## config.mk

```make
export PLATFORM = ihp-sg13g2
export DESIGN_NAME = instr_mem_loader_flat
export DESIGN_NICKNAME = d
export VERILOG_FILES = /design/src/rtl/instr_mem_loader_pkg.sv /design/src/rtl/instr_mem_loader_if.sv /design/src/rtl/instr_mem_loader_byte_assembler.sv /design/src/rtl/instr_mem_loader.sv /design/src/flat_wrapper.sv
export SDC_FILE = /design/constraint.sdc
export NUM_CORES = 1
export LEC_CHECK = 0
export BUFFER_PORTS_ARGS = -buffer_cell sg13g2_buf_2
export CAP_MARGIN = 20
export CORE_MARGIN = 22
export CORE_UTILIZATION = 54
export CTS_CLUSTER_SIZE = 6
export DETAILED_ROUTE_END_ITERATION = 10
export PLACE_DENSITY_LB_ADDON = 0.25
export SLEW_MARGIN = 20
export SYNTH_ARGS = -nofsm -noshare
export SYNTH_HDL_FRONTEND = slang
export SYNTH_SLANG_ARGS = --single-unit
```

## constraint.sdc

```tcl
create_clock -name clk -period 1.21 [get_ports clk]
set_input_delay 0.242 -clock clk [delete_from_list [all_inputs] [get_ports clk]]
set_output_delay 0.242 -clock clk [all_outputs]
set_load 0.01 [all_outputs]
```

## src/rtl/instr_mem_loader_pkg.sv

```systemverilog
// instr_mem_loader_pkg: shared processor widths, depths and loader state encoding
package instr_mem_loader_pkg;
  localparam int DEF_INSTR_WIDTH = 32;
  localparam int DEF_ADDRESS_WIDTH = 32;
  localparam int DEF_MEM_DEPTH = 100;
  localparam int DEF_LEN_W = $clog2(DEF_MEM_DEPTH + 1);
  typedef enum logic [2:0] {
    IDLE,
    LOAD,
    WRITE,
    DONE,
    ERROR
  } state_t;
endpackage

```

## src/rtl/instr_mem_loader_if.sv

```systemverilog
// instr_mem_loader_if: load request, serial byte stream and memory write port of the loader
interface instr_mem_loader_if
  import instr_mem_loader_pkg::*;
#(
  parameter int INSTR_WIDTH = DEF_INSTR_WIDTH,
  parameter int ADDRESS_WIDTH = DEF_ADDRESS_WIDTH,
  parameter int MEM_DEPTH = DEF_MEM_DEPTH
);
  localparam int LEN_W = $clog2(MEM_DEPTH + 1);
  logic start;
  logic [LEN_W-1:0] load_length;
  logic [7:0] in_byte;
  logic in_valid;
  logic out_ready;
  logic wr_en;
  logic [ADDRESS_WIDTH-1:0] wr_address;
  logic [INSTR_WIDTH-1:0] wr_data;
  logic cpu_hold;
  logic load_done;
  logic load_error;
  modport master (
    output start, load_length, in_byte, in_valid,
    input out_ready, wr_en, wr_address, wr_data, cpu_hold, load_done, load_error
  );
  modport slave (
    input start, load_length, in_byte, in_valid,
    output out_ready, wr_en, wr_address, wr_data, cpu_hold, load_done, load_error
  );
endinterface

```

## src/rtl/instr_mem_loader_byte_assembler.sv

```systemverilog
// instr_mem_loader_byte_assembler: places accepted bytes little-endian into a 32-bit word
module instr_mem_loader_byte_assembler (
  input logic clk,
  input logic rst_n,
  input logic clear,
  input logic accept,
  input logic [7:0] in_byte,
  output logic [31:0] word,
  output logic word_done
);
  logic [1:0] cnt_q;
  logic [31:0] word_q;
  // word as it will look once the current byte lands in its lane
  always_comb begin
    for (int i = 0; i < 4; i++) word[8*i +: 8] = (cnt_q == 2'(i)) ? in_byte : word_q[8*i +: 8];
    word_done = accept && cnt_q == 2'd3;
  end
  // byte lane counter wraps 3->0; partial bytes survive stalls
  always_ff @(posedge clk or negedge rst_n) begin
    if (!rst_n) begin
      cnt_q <= '0;
      word_q <= '0;
    end else if (clear) begin
      cnt_q <= '0;
      word_q <= '0;
    end else if (accept) begin
      cnt_q <= cnt_q + 2'd1;
      word_q <= word;
    end
  end
endmodule

```

## src/rtl/instr_mem_loader.sv

```systemverilog
// instr_mem_loader: streams serial bytes into instruction memory words while holding the CPU
module instr_mem_loader
  import instr_mem_loader_pkg::*;
#(
  parameter int INSTR_WIDTH = DEF_INSTR_WIDTH,
  parameter int ADDRESS_WIDTH = DEF_ADDRESS_WIDTH,
  parameter int MEM_DEPTH = DEF_MEM_DEPTH
) (
  input logic clk,
  input logic rst_n,
  instr_mem_loader_if.slave bus
);
  localparam int LEN_W = $clog2(MEM_DEPTH + 1);
  localparam logic [LEN_W-1:0] MAX_LEN = LEN_W'(MEM_DEPTH);
  state_t state_q, state_d;
  logic [LEN_W-1:0] len_q, word_idx_q, word_idx_inc;
  logic [INSTR_WIDTH-1:0] wr_data_q;
  logic [ADDRESS_WIDTH-1:0] wr_addr_q;
  logic [31:0] word;
  logic can_start, len_ok, start_ok, start_bad, accept, word_done;
  assign can_start = state_q inside {IDLE, DONE, ERROR};
  assign len_ok = bus.load_length != '0 && bus.load_length <= MAX_LEN;
  assign start_ok = bus.start && can_start && len_ok;
  assign start_bad = bus.start && can_start && !len_ok;
  assign accept = bus.in_valid && state_q == LOAD;
  assign word_idx_inc = word_idx_q + LEN_W'(1);
  instr_mem_loader_byte_assembler u_asm (
    .clk(clk),
    .rst_n(rst_n),
    .clear(start_ok),
    .accept(accept),
    .in_byte(bus.in_byte),
    .word(word),
    .word_done(word_done)
  );
  // state register
  always_ff @(posedge clk or negedge rst_n) begin
    if (!rst_n) state_q <= IDLE;
    else state_q <= state_d;
  end
  // next state and state-decoded outputs
  always_comb begin
    state_d = state_q;
    case (state_q)
      IDLE, DONE, ERROR: state_d = start_ok ? LOAD : start_bad ? ERROR : state_q;
      LOAD: state_d = word_done ? WRITE : LOAD;
      WRITE: state_d = (word_idx_inc == len_q) ? DONE : LOAD;
      default: state_d = IDLE;
    endcase
    bus.out_ready = state_q == LOAD;
    bus.wr_en = state_q == WRITE;
    bus.cpu_hold = state_q != DONE;
    bus.load_done = state_q == DONE;
    bus.load_error = state_q == ERROR;
    bus.wr_address = wr_addr_q;
    bus.wr_data = wr_data_q;
  end
  // load length, word index and the write-port registers captured on word completion
  always_ff @(posedge clk or negedge rst_n) begin
    if (!rst_n) begin
      len_q <= '0;
      word_idx_q <= '0;
      wr_data_q <= '0;
      wr_addr_q <= '0;
    end else begin
      if (start_ok) begin
        len_q <= bus.load_length;
        word_idx_q <= '0;
      end else if (state_q == WRITE) begin
        word_idx_q <= word_idx_inc;
      end
      if (word_done) begin
        wr_data_q <= INSTR_WIDTH'(word);
        wr_addr_q <= ADDRESS_WIDTH'({word_idx_q, 2'b00});
      end
    end
  end
endmodule

```

## src/flat_wrapper.sv

```systemverilog
// flat-port wrapper written by rule: the top's interface ports become plain ports
module instr_mem_loader_flat import instr_mem_loader_pkg::*;
#(
  parameter int INSTR_WIDTH = DEF_INSTR_WIDTH,
  parameter int ADDRESS_WIDTH = DEF_ADDRESS_WIDTH,
  parameter int MEM_DEPTH = DEF_MEM_DEPTH
)
  (clk, rst_n, bus_start, bus_load_length, bus_in_byte, bus_in_valid, bus_out_ready, bus_wr_en, bus_wr_address, bus_wr_data, bus_cpu_hold, bus_load_done, bus_load_error);
  instr_mem_loader_if #(.INSTR_WIDTH(INSTR_WIDTH), .ADDRESS_WIDTH(ADDRESS_WIDTH), .MEM_DEPTH(MEM_DEPTH)) bus_i ();
  input logic clk;
  input logic rst_n;
  input wire logic [$bits(bus_i.start)-1:0] bus_start;
  input wire logic [$bits(bus_i.load_length)-1:0] bus_load_length;
  input wire logic [$bits(bus_i.in_byte)-1:0] bus_in_byte;
  input wire logic [$bits(bus_i.in_valid)-1:0] bus_in_valid;
  output wire logic [$bits(bus_i.out_ready)-1:0] bus_out_ready;
  output wire logic [$bits(bus_i.wr_en)-1:0] bus_wr_en;
  output wire logic [$bits(bus_i.wr_address)-1:0] bus_wr_address;
  output wire logic [$bits(bus_i.wr_data)-1:0] bus_wr_data;
  output wire logic [$bits(bus_i.cpu_hold)-1:0] bus_cpu_hold;
  output wire logic [$bits(bus_i.load_done)-1:0] bus_load_done;
  output wire logic [$bits(bus_i.load_error)-1:0] bus_load_error;
  assign bus_i.start = bus_start;
  assign bus_i.load_length = bus_load_length;
  assign bus_i.in_byte = bus_in_byte;
  assign bus_i.in_valid = bus_in_valid;
  assign bus_out_ready = bus_i.out_ready;
  assign bus_wr_en = bus_i.wr_en;
  assign bus_wr_address = bus_i.wr_address;
  assign bus_wr_data = bus_i.wr_data;
  assign bus_cpu_hold = bus_i.cpu_hold;
  assign bus_load_done = bus_i.load_done;
  assign bus_load_error = bus_i.load_error;
  instr_mem_loader #(.INSTR_WIDTH(INSTR_WIDTH), .ADDRESS_WIDTH(ADDRESS_WIDTH), .MEM_DEPTH(MEM_DEPTH)) u_core (.clk(clk), .rst_n(rst_n), .bus(bus_i));
endmodule
```

Word-level counts from Yosys, hierarchy flattened
Cells that the tools add are included.
{"block": "word_totals", "ff_bits": 90, "output_inout_bits": 69, "input_bits": 19, "elab_cells": 49}
{"block": "op_classes", "n_eq_ne": 10, "add_sub_neg": 2, "n_lt_le_gt_ge": 1, "n_reduce_logical": 14, "muxes": 15}
{"cell": "two-way mux 32 bit", "n": 2}
{"cell": "two-way mux 8 bit", "n": 4}
{"cell": "two-way mux 7 bit", "n": 2}
{"cell": "one-hot mux 3 bit (3 select lines)", "n": 1}
{"cell": "two-way mux 2 bit", "n": 4}
{"cell": "adder 7 x 1 -> 7 bit (second input constant)", "n": 1}
{"cell": "== test 7 bit", "n": 1}
{"cell": "<= comparator 7 bit (second input constant)", "n": 1}
{"cell": "nonzero test 7 bit", "n": 1}
{"cell": "== test 3 x 2 -> 1 bit (second input constant)", "n": 2}
{"cell": "logical AND 1 bit", "n": 6}
{"cell": "two-way mux 3 bit", "n": 2}
{"cell": "== test 2 bit (second input constant)", "n": 2}
{"cell": "nonzero test 2 bit", "n": 2}
{"cell": "== test 3 x 1 -> 1 bit (second input constant)", "n": 1}
{"cell": "== test 3 bit (second input constant)", "n": 1}
{"cell": "logical NOT 3 bit", "n": 1}
{"cell": "inequality test 3 x 1 -> 1 bit (second input constant)", "n": 1}
{"cell": "inequality test 3 x 2 -> 1 bit (second input constant)", "n": 1}
{"cell": "nonzero test 3 bit", "n": 1}
{"cell": "OR reduction 3 bit", "n": 1}
{"cell": "adder 2 x 1 -> 2 bit (second input constant)", "n": 1}
{"cell": "== test 2 x 1 -> 1 bit (second input constant)", "n": 1}
{"cell": "logical NOT 2 bit", "n": 1}
{"cell": "logical NOT 1 bit", "n": 1}

Longest topological paths before layout
Gate-level depths: netlist of run 1.
{"block": "logic_depth", "word_depth": 7, "depth_mapped": 9, "ltp_nobuf": 7}

Cells and area by module
A second synthesis of run 1 with hierarchy kept.
{"block": "unflattened", "cells_unflattened": 397, "area_unflattened_um2": 8150.2}
{"module": "instr_mem_loader", "cells_each": 225, "instances": 1, "area_per_inst_um2": 4706.4, "seq_area_each_um2": 2743.4}
{"module": "instr_mem_loader_byte_assembler", "cells_each": 172, "instances": 1, "area_per_inst_um2": 3443.7, "seq_area_each_um2": 1665.6}

Worst setup path before layout of run 1
No wires, ideal clock.
{"block": "synth_path", "kind": "reg2reg", "start": "reg u_core.state_q[2]", "end": "reg u_core.len_q[3]", "stages_incl_launch_ff": 9, "required_time_ps": 1088, "t_arrival_ps": 1021, "path_buffers": 2, "setup_time_ps": 122, "slack_ps": 67, "synth_period_minus_slack_ps": 1143, "cell_sequence": "dfrbpq_1 > nand2b_2 > nor2_2 > inv_2 > a21o_1 > nor3_2 > buf_4 > buf_8 > mux2_1"}
{"block": "synth_via", "elab_chain_cells": 4, "elab_cells_between_ends": 6, "classes_between": "eq/ne (2); reduce/logical (4)"}
{"element": "from (decl)", "line": "instr_mem_loader.sv:15", "source": "state_t state_q, state_d;"}
{"element": "from (signal assigned)", "line": "instr_mem_loader.sv:39", "source": "else state_q <= state_d;"}
{"element": "== test 3 x 2 -> 1 bit"}
{"element": "named net bus_load_done", "line": "flat_wrapper.sv:21", "source": "output wire logic [$bits(bus_i.load_done)-1:0] bus_load_done;"}
{"element": "nonzero test 3 bit", "line": "instr_mem_loader.sv:21", "source": "assign can_start = state_q inside {IDLE, DONE, ERROR};"}
{"element": "logical AND 1 bit (2 in series)", "line": "instr_mem_loader.sv:23", "source": "assign start_ok = bus.start && can_start && len_ok;"}
{"element": "to (signal assigned)", "line": "instr_mem_loader.sv:67", "source": "len_q <= bus.load_length;"}
{"element": "to (decl)", "line": "instr_mem_loader.sv:16", "source": "logic [LEN_W-1:0] len_q, word_idx_q, word_idx_inc;"}
The timed path passes the listed nets, and every way through them passes these cells.
A chain may end at the register's enable or synchronous reset.

Worst setup path in the final report of run 1
{"block": "layout_path", "start": "reg u_core.state_q[2]", "end": "reg u_core.wr_addr_q[7] (netlist: u_core.bus.wr_address[7])"}
{"block": "layout_via", "elab_chain_cells": 3}
{"element": "== test 3 x 1 -> 1 bit", "line": "instr_mem_loader.sv:25", "source": "assign accept = bus.in_valid && state_q == LOAD;"}
{"element": "logical AND 1 bit", "line": "instr_mem_loader.sv:25"}
{"element": "logical AND 1 bit", "line": "instr_mem_loader_byte_assembler.sv:16", "source": "word_done = accept && cnt_q == 2'd3;"}
{"element": "to (signal assigned)", "line": "instr_mem_loader.sv:74", "source": "wr_addr_q <= ADDRESS_WIDTH'({word_idx_q, 2'b00});"}
{"element": "to (decl)", "line": "instr_mem_loader.sv:18", "source": "logic [ADDRESS_WIDTH-1:0] wr_addr_q;"}
Every way passes these cells.

==> metrics.cfg, run 1 <==
[clock_network]
htree_levels=4
cts-root-buf=buf_4
tritoncts=done
cts_sinks=82
cts_buffers=17
clk_path_buf_depth=2
cts_hold_buf=0
worstSkewPairLatency_ps=330
cts.clk_slew.worst_paths_ps=40

[detailed_routing]
vias=2696
firstDrtPassIters=4
drtIter0Drc=102
ant_nets=0
vias_per_cell=5.414
drc=0
post_drt_wl_per_cell_um=24.78
finalWirelength_um=12340

[grt]
antenna_found_initial=0
grt_overflow=0
grt_use_total=0.06984
grt_start_max_net_pins=17
grt_pass1_wl_um=18820
grt_pass1_vias=2838

[yosys]
synth_top_area_cell=dfrbpq_1
yosysTopAreaCellShare=0.5871
ys_top_cells_by_area=dfrbpq_1 (59%), mux2_1 (12%), nand2_1 (4.5%), buf_1 (2.9%), a21oi_1 (2.8%)
yosysWarnings=1
yosys_register_bits=82
syn_inst=349
yosysUniqueCellTypes=33
syn_area_per_cell_um2=19.60
synth-seq-area-share=0.5871
syn_area_mm2=0.006842

[timing]
finalClockSkew_ps=6.924
relSlewSlack=0.9106
setup_viol_count_final=11
grt_setup_unrepaired=yes
fmax_mhz=808.9
drv_fanout=1
slew_violations=0
finalCritPeriodShare=1.022
fin_ws_ps=-26.26
final-hold-violation-count=0
worstMarginPinSlew_ps=224.2
finalCriticalPeriod_ps=1236

[finish]
drive_above_1_share=0.2510
fin_util=0.6882
final_cell_mix=dfrbpq_1 (78), buf_2 (74), mux2_1 (45), buf_1 (45), nand2_1 (42)
final_common_cell=dfrbpq_1
nNetsFinal=505
area_delta_synth_final_pct=23.84
antenna-diode-count=0

[placement]
numPortBuffers=62
finalWeightedCongestion=0.5426
place_hpwl_um=9495
place_ws_ps=20.95

[floorplanning]
rows=29
tap_cells=0
core_mm2=0.01231
start_util=0.5557
io_pins=88
die_x_um=156.6
chipHeight_um=156.6
die-area_mm2=0.02451

[worst_setup_path]
path_class=reg2reg
worst_path_most_repeated_cell=buf_4
worst_ep_required_time_ps=1420
cpMaxStageDelayCell=dfrbpq_2
arrival_ps=1450
slowest_delay_ps=190
crit_family=buffers and inverters
critPathCaptureType=flop
path_buf_inv=4
path_cells=nand2b_2 -> buf_1 -> nor4_2 -> buf_2 -> nand2_2 -> buf_4 -> buf_4 -> mux2_1
startpoint_type=flop
path_max_fanout=8

[pwr]
cellPowerDensity_mw_per_mm2=1102
power_leakage_nw=297.5
ir_drop_uv=9935

[outcome]
outcome=finished with violations
violations=fanout limit, setup timing

[min_path]
hp-class=in2reg

[run]
maxCapViolations=0

[final timing paths]
kind / from / to / slack (ps) / depth (start not counted)
setup / recovery: u_core.state_q[2]$_DFFE_PN0P_ / u_core.bus.wr_address[7]$_DFFE_PN0P_ / -30 / 8
hold / removal: bus_load_length[0] / u_core.len_q[0]$_DFFE_PN0P_ / 90 / 3
setup reg to reg: u_core.state_q[2]$_DFFE_PN0P_ / u_core.bus.wr_address[7]$_DFFE_PN0P_ / -30 / 8
hold reg to reg: u_core.u_asm.word_q[15]$_DFFE_PN0P_ / u_core.u_asm.word_q[15]$_DFFE_PN0P_ / 290 / 2
max in group asynchronous: rst_n / u_core.bus.wr_data[30]$_DFFE_PN0P_ / 680 / 3
min in group asynchronous: rst_n / u_core.u_asm.word_q[10]$_DFFE_PN0P_ / 170 / 1
[per-stage QoR]
| stage | hold WS [ps] | cell area [µm²] | std cells | power, mW | setup TNS (ps) |
|---|---|---|---|---|---|
| floorplan | 275.1 | 7016 | 373 | 6.682 | 0 |
| global placement | 281.7 | 7691 | 446 | 7.435 | 0 |
| detailed placement | 287.6 | 7691 | 446 | 7.489 | 0 |
| CTS | 83.79 | 8176 | 478 | 9.233 | -4.601 |
| global route | 83.04 | 8473 | 498 | 9.774 | -2693 |
| finish | 94.79 | 8473 | 498 | 9.339 | -163.5 |
[repair_timing]
action,in CTS,in global routing
resized for setup,4,23
endpoints found under the setup margin,1,64
setup buffers,1,20
pin swaps,0,7
[cells in the mapped netlist]
master    instances
a21o_1            2
a21oi_1          21
a221oi_1          2
a22oi_1           2
and2_1            3
and3_1            1
and4_1            1
buf_1            27
buf_2             6
buf_4             5
buf_8             2
dfrbpq_1         82
inv_1            18
inv_2             1
mux2_1           45
nand2_1          42
nand2_2           2
nand2b_1         10
nand2b_2          1
nand3_1           1
nand4_1           2
nor2_1           23
nor2_2            1
nor2b_1           9
nor3_2            1
nor4_1            1
nor4_2            3
o21ai_1          16
or2_1             3
or4_1             2
tielo             1
xnor2_1           7
xor2_1            6
[sequential cells by signal, summed over array words and instances (netlist names)]
name / flops
u_core.state_q: 3
u_core.word_idx_q: 7
u_core.bus.wr_data: 32
u_core.len_q: 7
u_core.u_asm.cnt_q: 2
u_core.u_asm.word_q: 24
u_core.bus.wr_address: 7
[cells by family after synthesis]
kind of cell              after synthesis  synth area share
muxes                                  45            0.1193
AOI/OAI and AO/OA                      43           0.06019
DFF                                    82            0.5871
buffers and inverters                  59           0.06948
other                                   1          0.001061
and+or+nand+nor                       106            0.1352
xor gates and xnor gates               13           0.02758
[worst register-to-register path, stage by stage, from the launching register on]
cell and delay [ps]:
dfrbpq_2 190, nand2b_2 140, buf_1 100, nor4_2 140
buf_2 140, nand2_2 60, buf_4 100, buf_4 100
mux2_1 140
[per-layer routing]
layer	vias up	track usage	wire length (µm)
Metal3	30	0.1159	5676
Metal5	-	0	0
Metal2	1204	0.1697	6537
Metal1	1462	-	-
Metal4	0	0	125
[report_power, final]
part           switching (mW)  internal [mW]
sequential              0.358           5.07
clock                   0.711           1.03
combinational           0.948           1.22
total                    2.02           7.32
[area by class of cell]
| type | count | area, µm² |
|---|---|---|
| sequential | 82 | 4024 |
| fill | 584 | 3839 |
| multi-input combinational | 207 | 2355 |
| timing repair buffer | 134 | 1337 |
| clock buffer | 17 | 391.9 |
| tie | 25 | 181.4 |
| inverter | 19 | 107.1 |
| clock inverter | 14 | 76.20 |
Power figures use the tool's default switching activity.
==> run 2, diff against run 1 <==
==> constraint.sdc (replaced) <==
create_clock -name clk -period 1.21 [get_ports clk]
set_input_delay 0.242 -clock clk [delete_from_list [all_inputs] [get_ports clk]]
set_output_delay 0.242 -clock clk [all_outputs]
set_load 0.005 [all_outputs]
==> run 2 against run 1 <==
Effect of this change:
- highest routed layer unchanged
- worst setup slack improved by 6.1 ps
- critical path depth down 1
- combinational power is essentially flat
- via count barely moved
- critical endpoint is now u_core.bus.wr_data[19]$_DFFE_PN0P_
- flip-flop and latch count stayed put
- sequential share of layout area down 0.82 points
- the flow still finishes with violations (fanout limit, setup timing)
- first-iteration DRC count is 25% higher
- largest cell class unchanged
- sequential power hardly changed
- largest power group unchanged
- count of clock-buffer cells in the layout did not move
- hold slack gained 5.5 ps
==> metrics.cfg, run 2 (synthesized netlist as in run 1, its figures left out) <==
[pwr]
power_leakage_nw=292.7
ir_drop_uv=15560
switchingPower_mw=1.986
cell_internal_pwr_mw=7.338
power_frac_comb=0.229
netSwitchingFraction=0.2130
seq_power_share=0.583
cellPowerDensity_mw_per_mm2=1082
p_total_mw=9.324
pwr-share-clk=0.188

[detailed_routing]
post_drt_wl_per_cell_um=25.68
vias_per_cell=5.453
drc=0
drtIter0Drc=127
vias=2694
wl_metal2_um=6809
metal3_length_um=5767
finalWirelength_um=12690
ant_nets=0
wl_metal4_um=109
firstDrtPassIters=4

[finish]
antenna-diode-count=0
area_delta_synth_final_pct=25.91
nNetsFinal=501
final_common_cell=dfrbpq_1
largest_reg_flops=32
layout.cells.non_filler=494
drive_above_1_share=0.3016
final_cell_mix=dfrbpq_1 (80), buf_2 (66), mux2_1 (45), buf_1 (45), inv_1 (31)

[grt]
grt_pass1_vias=2835
grt_pass1_wl_um=19060
grt_use_total=0.07074
grt_overflow=0
grt_start_max_net_pins=17
antenna_found_initial=0

[timing]
holdWs_ps=100.3
finalCriticalPeriod_ps=1230
finalCritPeriodShare=1.017
drv_fanout=1
worstMarginPinSlew_ps=248.1
grt_setup_unrepaired=yes
fin_ws_ps=-20.16
fmax_mhz=812.9
finalSetupTns_ps=-239.4
finalClockSkew_ps=4.125
slew_violations=0
setup_viol_count_final=29
final-hold-violation-count=0
relSlewSlack=0.9011

[floorplanning]
start_util=0.5557
die_x_um=156.6
chipHeight_um=156.6
rows=29
die-area_mm2=0.02451
core_mm2=0.01231
io_pins=88
tap_cells=0

[clock_network]
cts_buffers=17
worstSkewPairLatency_ps=330
cts.clk_slew.worst_paths_ps=40
tritoncts=done
clk_path_buf_depth=2
cts-root-buf=buf_4
cts_sinks=82
htree_levels=4

[worst_setup_path]
r2r_slack_ps=-20
startpoint_type=flop
path_class=reg2reg
arrival_ps=1440
worst_r2r_endpoint=u_core.bus.wr_data[19]$_DFFE_PN0P_
path_max_fanout=8
worst_ep_required_time_ps=1420
rr_startpoint=u_core.state_q[2]$_DFFE_PN0P_
r2r_cells=7
critPathCaptureType=flop

[min_path]
holdPathStages=3
hp-class=in2reg
worst_hold_startpoint=bus_load_length[0]
hold_path_end=u_core.len_q[0]$_DFFE_PN0P_

[placement]
finalWeightedCongestion=0.5472
place_inst=448
numPortBuffers=62
place_hpwl_um=9748
place_ws_ps=17.52

[outcome]
violations=fanout limit, setup timing
outcome=finished with violations

[run]
maxCapViolations=0

## run 2: cell types whose count changed in the layout (fill, tap and decap cells not counted), sizes merged
cell	change
buf	-4
## run 2: worst max path at each step
stage | start | endpoint | cells past startpoint
after global placement | u_core.state_q[2]$_DFFE_PN0P_ | u_core.bus.wr_data[10]$_DFFE_PN0P_ | 7
after CTS | u_core.state_q[2]$_DFFE_PN0P_ | u_core.u_asm.word_q[0]$_DFFE_PN0P_ | 7
after floorplan | u_core.state_q[2]$_DFFE_PN0P_ | u_core.len_q[3]$_DFFE_PN0P_ | 8
after detailed placement | u_core.state_q[2]$_DFFE_PN0P_ | u_core.u_asm.word_q[20]$_DFFE_PN0P_ | 6
after global routing | u_core.state_q[2]$_DFFE_PN0P_ | u_core.bus.wr_address[8]$_DFFE_PN0P_ | 7
final | u_core.state_q[2]$_DFFE_PN0P_ | u_core.bus.wr_data[19]$_DFFE_PN0P_ | 7
## run 2: layer usage
metal   up-vias  GRT usage  share of wire
Metal1     1457          -              -
Metal2     1213     0.1718           0.54
Metal3       24     0.1175           0.45
Metal4        0          0         0.0086
Metal5        -          0              0
## run 2: cell type report
type / count / area [µm²]
Timing Repair Buffer: 130 / 1359
Multi-Input combinational cell: 207 / 2478
Sequential cell: 82 / 4021
Clock buffer: 17 / 391.9
Clock inverter: 14 / 76.20
Fill cell: 566 / 3698
Tie cell: 25 / 181.4
Inverter: 19 / 107.1
## run 2: critical path, cell delays in order, from the launching register on
cell and delay (ps):
dfrbpq_2 190, nand2b_2 120, buf_8 90, nor4_2 240
nand2_2 130, buf_8 110, buf_8 90, mux2_1 130
## run 2: stage by stage
stage          cell area [µm²]    util
6_report                  8615  0.6997
5_1_grt                   8615  0.6997
4_1_cts                   8228  0.6683
3_5_place_dp              7747  0.6292
3_3_place_gp              7747  0.6292
2_1_floorplan             7016       -
## run 2: power by group through the flow
stage / logic [mW] / registers (mW) / clock network (mW)
after floorplan: 1.21 / 5.38 / 0
after global placement: 1.89 / 5.46 / 0
after detailed placement: 1.95 / 5.49 / 0
after CTS: 1.98 / 5.45 / 1.79
after global routing: 2.34 / 5.52 / 1.90
final: 2.14 / 5.44 / 1.75
## run 2: what timing repair did
action	4_1_cts	5_1_grt
hold buffers	0	0
resized for setup	5	48
endpoints found under the setup margin	2	62
gates cloned	0	0
setup buffers	1	16
pin swaps	1	19
==> run 3, diff against run 2 <==
CORE_MARGIN = 30   (was 22)
==> run 3 against run 2 <==
Effect of this change:
- the run ends with fanout limit unresolved
- non-clock buffer count decreased by 20
- final area decreased by 4.9%
- count of clock-buffer cells in the layout unchanged
- critical path depth unchanged
- combinational power decreased by 7%
- die area increased by 21%
- final cell count decreased by 4.0%
- sequential share of layout area increased by 2.4 points
- first-iteration DRC count decreased by 3.9%
- hold slack got worse by 7.9 ps
- utilization decreased by 3.4 points
- sequential power about the same
- largest power group unchanged
==> metrics.cfg, run 3 (synthesized netlist as in run 1, its figures left out) <==
[outcome]
outcome=finished with violations
violations=fanout limit

[finish]
drive_above_1_share=0.2321
final_cell_mix=dfrbpq_1 (79), buf_2 (69), mux2_1 (45), nand2_1 (42), buf_1 (32)
nNetsFinal=481
finalInstanceArea_mm2=0.008190
largest_reg_flops=32
antenna-diode-count=0
fin_util=0.6652
area_delta_synth_final_pct=19.70
final_common_cell=dfrbpq_1

[detailed_routing]
wl_metal4_um=123
firstDrtPassIters=4
vias=2678
drc=0
finalWirelength_um=13350
post_drt_wl_per_cell_um=28.16
metal3_length_um=6465
ant_nets=0
wl_metal2_um=6759
vias_per_cell=5.650
drtIter0Drc=122

[placement]
dpl_cell_area_mm2=0.007590
finalWeightedCongestion=0.5404
place_hpwl_um=10350
numPortBuffers=62

[worst_setup_path]
startpoint_type=flop
critPathCaptureType=flop
arrival_ps=1400
path_max_fanout=8
worst_ep_required_time_ps=1420
path_class=reg2reg

[timing]
fmax_mhz=841.2
finalClockSkew_ps=2.371
grt_setup_unrepaired=yes
final-hold-violation-count=0
slew_violations=0
finalCriticalPeriod_ps=1189
finalCritPeriodShare=0.9825
finalSetupTns_ps=0
worstMarginPinSlew_ps=240.6
relSlewSlack=0.9040
setup_viol_count_final=0
drv_fanout=1

[clock_network]
cts.clk_slew.worst_paths_ps=40
tritoncts=done
cts-root-buf=buf_4
clk_path_buf_depth=2
cts_sinks=82
cts_buffers=17
cts_hold_buf=0
htree_levels=4
worstSkewPairLatency_ps=330

[min_path]
hp-class=in2reg

[grt]
antenna_found_initial=0
grt_pass1_wl_um=19670
grt_use_total=0.06115
grt_overflow=0
grt_start_max_net_pins=17
grt_pass1_vias=2894

[pwr]
cellPowerDensity_mw_per_mm2=1118
ir_drop_uv=13900
power_leakage_nw=313.7

[floorplanning]
io_pins=88
rows=29
chipHeight_um=172.6
tap_cells=0
start_util=0.5557
die_x_um=172.6
core_mm2=0.01231
die-area_mm2=0.02978

[run]
maxCapViolations=0

run 3: cell types whose count changed in the layout (fill, tap and decap cells not counted), moves of 3 or more:
cell	previous run	this run
a21oi_1	13	21
a21oi_2	8	0
and2_1	0	3
and2_2	3	0
buf_1	45	32
buf_2	66	69
buf_4	5	2
buf_8	30	24
nand2_1	20	42
nand2_2	24	2
run 3: layer usage:
layer   track usage  part of all wire  vias to the layer above
Metal1            -                 -                     1412
Metal2       0.1411              0.51                     1238
Metal3       0.1068              0.48                       28
Metal4    0.0001535            0.0092                        0
Metal5            0                 0                        -
run 3: where the power goes:
| group | internal, mW | switching [mW] |
|---|---|---|
| Sequential | 5.07 | 0.369 |
| Clock | 1.03 | 0.712 |
| Combinational | 1.14 | 0.843 |
run 3: worst paths after layout:
| check | startpoint | end | slack, ps | depth (start not counted) |
|---|---|---|---|---|
| worst max-delay path | u_core.state_q[2]$_DFFE_PN0P_ | u_core.len_q[3]$_DFFE_PN0P_ | 20 | 7 |
| max in group asynchronous | rst_n | u_core.bus.wr_address[8]$_DFFE_PN0P_ | 650 | 3 |
| worst max register to register | u_core.state_q[2]$_DFFE_PN0P_ | u_core.len_q[3]$_DFFE_PN0P_ | 20 | 7 |
| worst min-delay path | bus_load_length[0] | u_core.len_q[0]$_DFFE_PN0P_ | 90 | 3 |
| min in group asynchronous | rst_n | u_core.u_asm.word_q[20]$_DFFE_PN0P_ | 270 | 2 |
| worst min register to register | u_core.u_asm.word_q[12]$_DFFE_PN0P_ | u_core.u_asm.word_q[12]$_DFFE_PN0P_ | 300 | 2 |
run 3: worst max-delay path, cell delays in order (launching register included):
cell,delay [ps]
dfrbpq_2,200
nand2b_2,150
nor2_2,100
inv_2,40
a21o_1,130
nor3_2,170
buf_8,140
mux2_1,150
run 3: layout make-up:
type / count / area [µm²]
Inverter: 19 / 107.1
Timing Repair Buffer: 110 / 1061
Tie cell: 25 / 181.4
Clock buffer: 17 / 391.9
Clock inverter: 14 / 76.20
Multi-Input combinational cell: 207 / 2350
Fill cell: 574 / 4122
Sequential cell: 82 / 4023
run 3: through the flow:
stage          hold slack [ps]  instances  worst slack, ps  power (mW)
2_1_floorplan            275.1        373            102.3       6.583
3_3_place_gp             287.2        440            58.12       7.318
3_5_place_dp             289.8        440            25.91       7.387
4_1_cts                  77.68        472            1.540       9.141
5_1_grt                  65.39        474           -57.99       9.608
6_report                 92.36        474            21.23       9.158
run 3: timing repair:
action	in CTS	in global routing
setup endpoints to repair	1	36
setup buffers	2	3
pin swaps	0	3
gates resized for setup	3	15
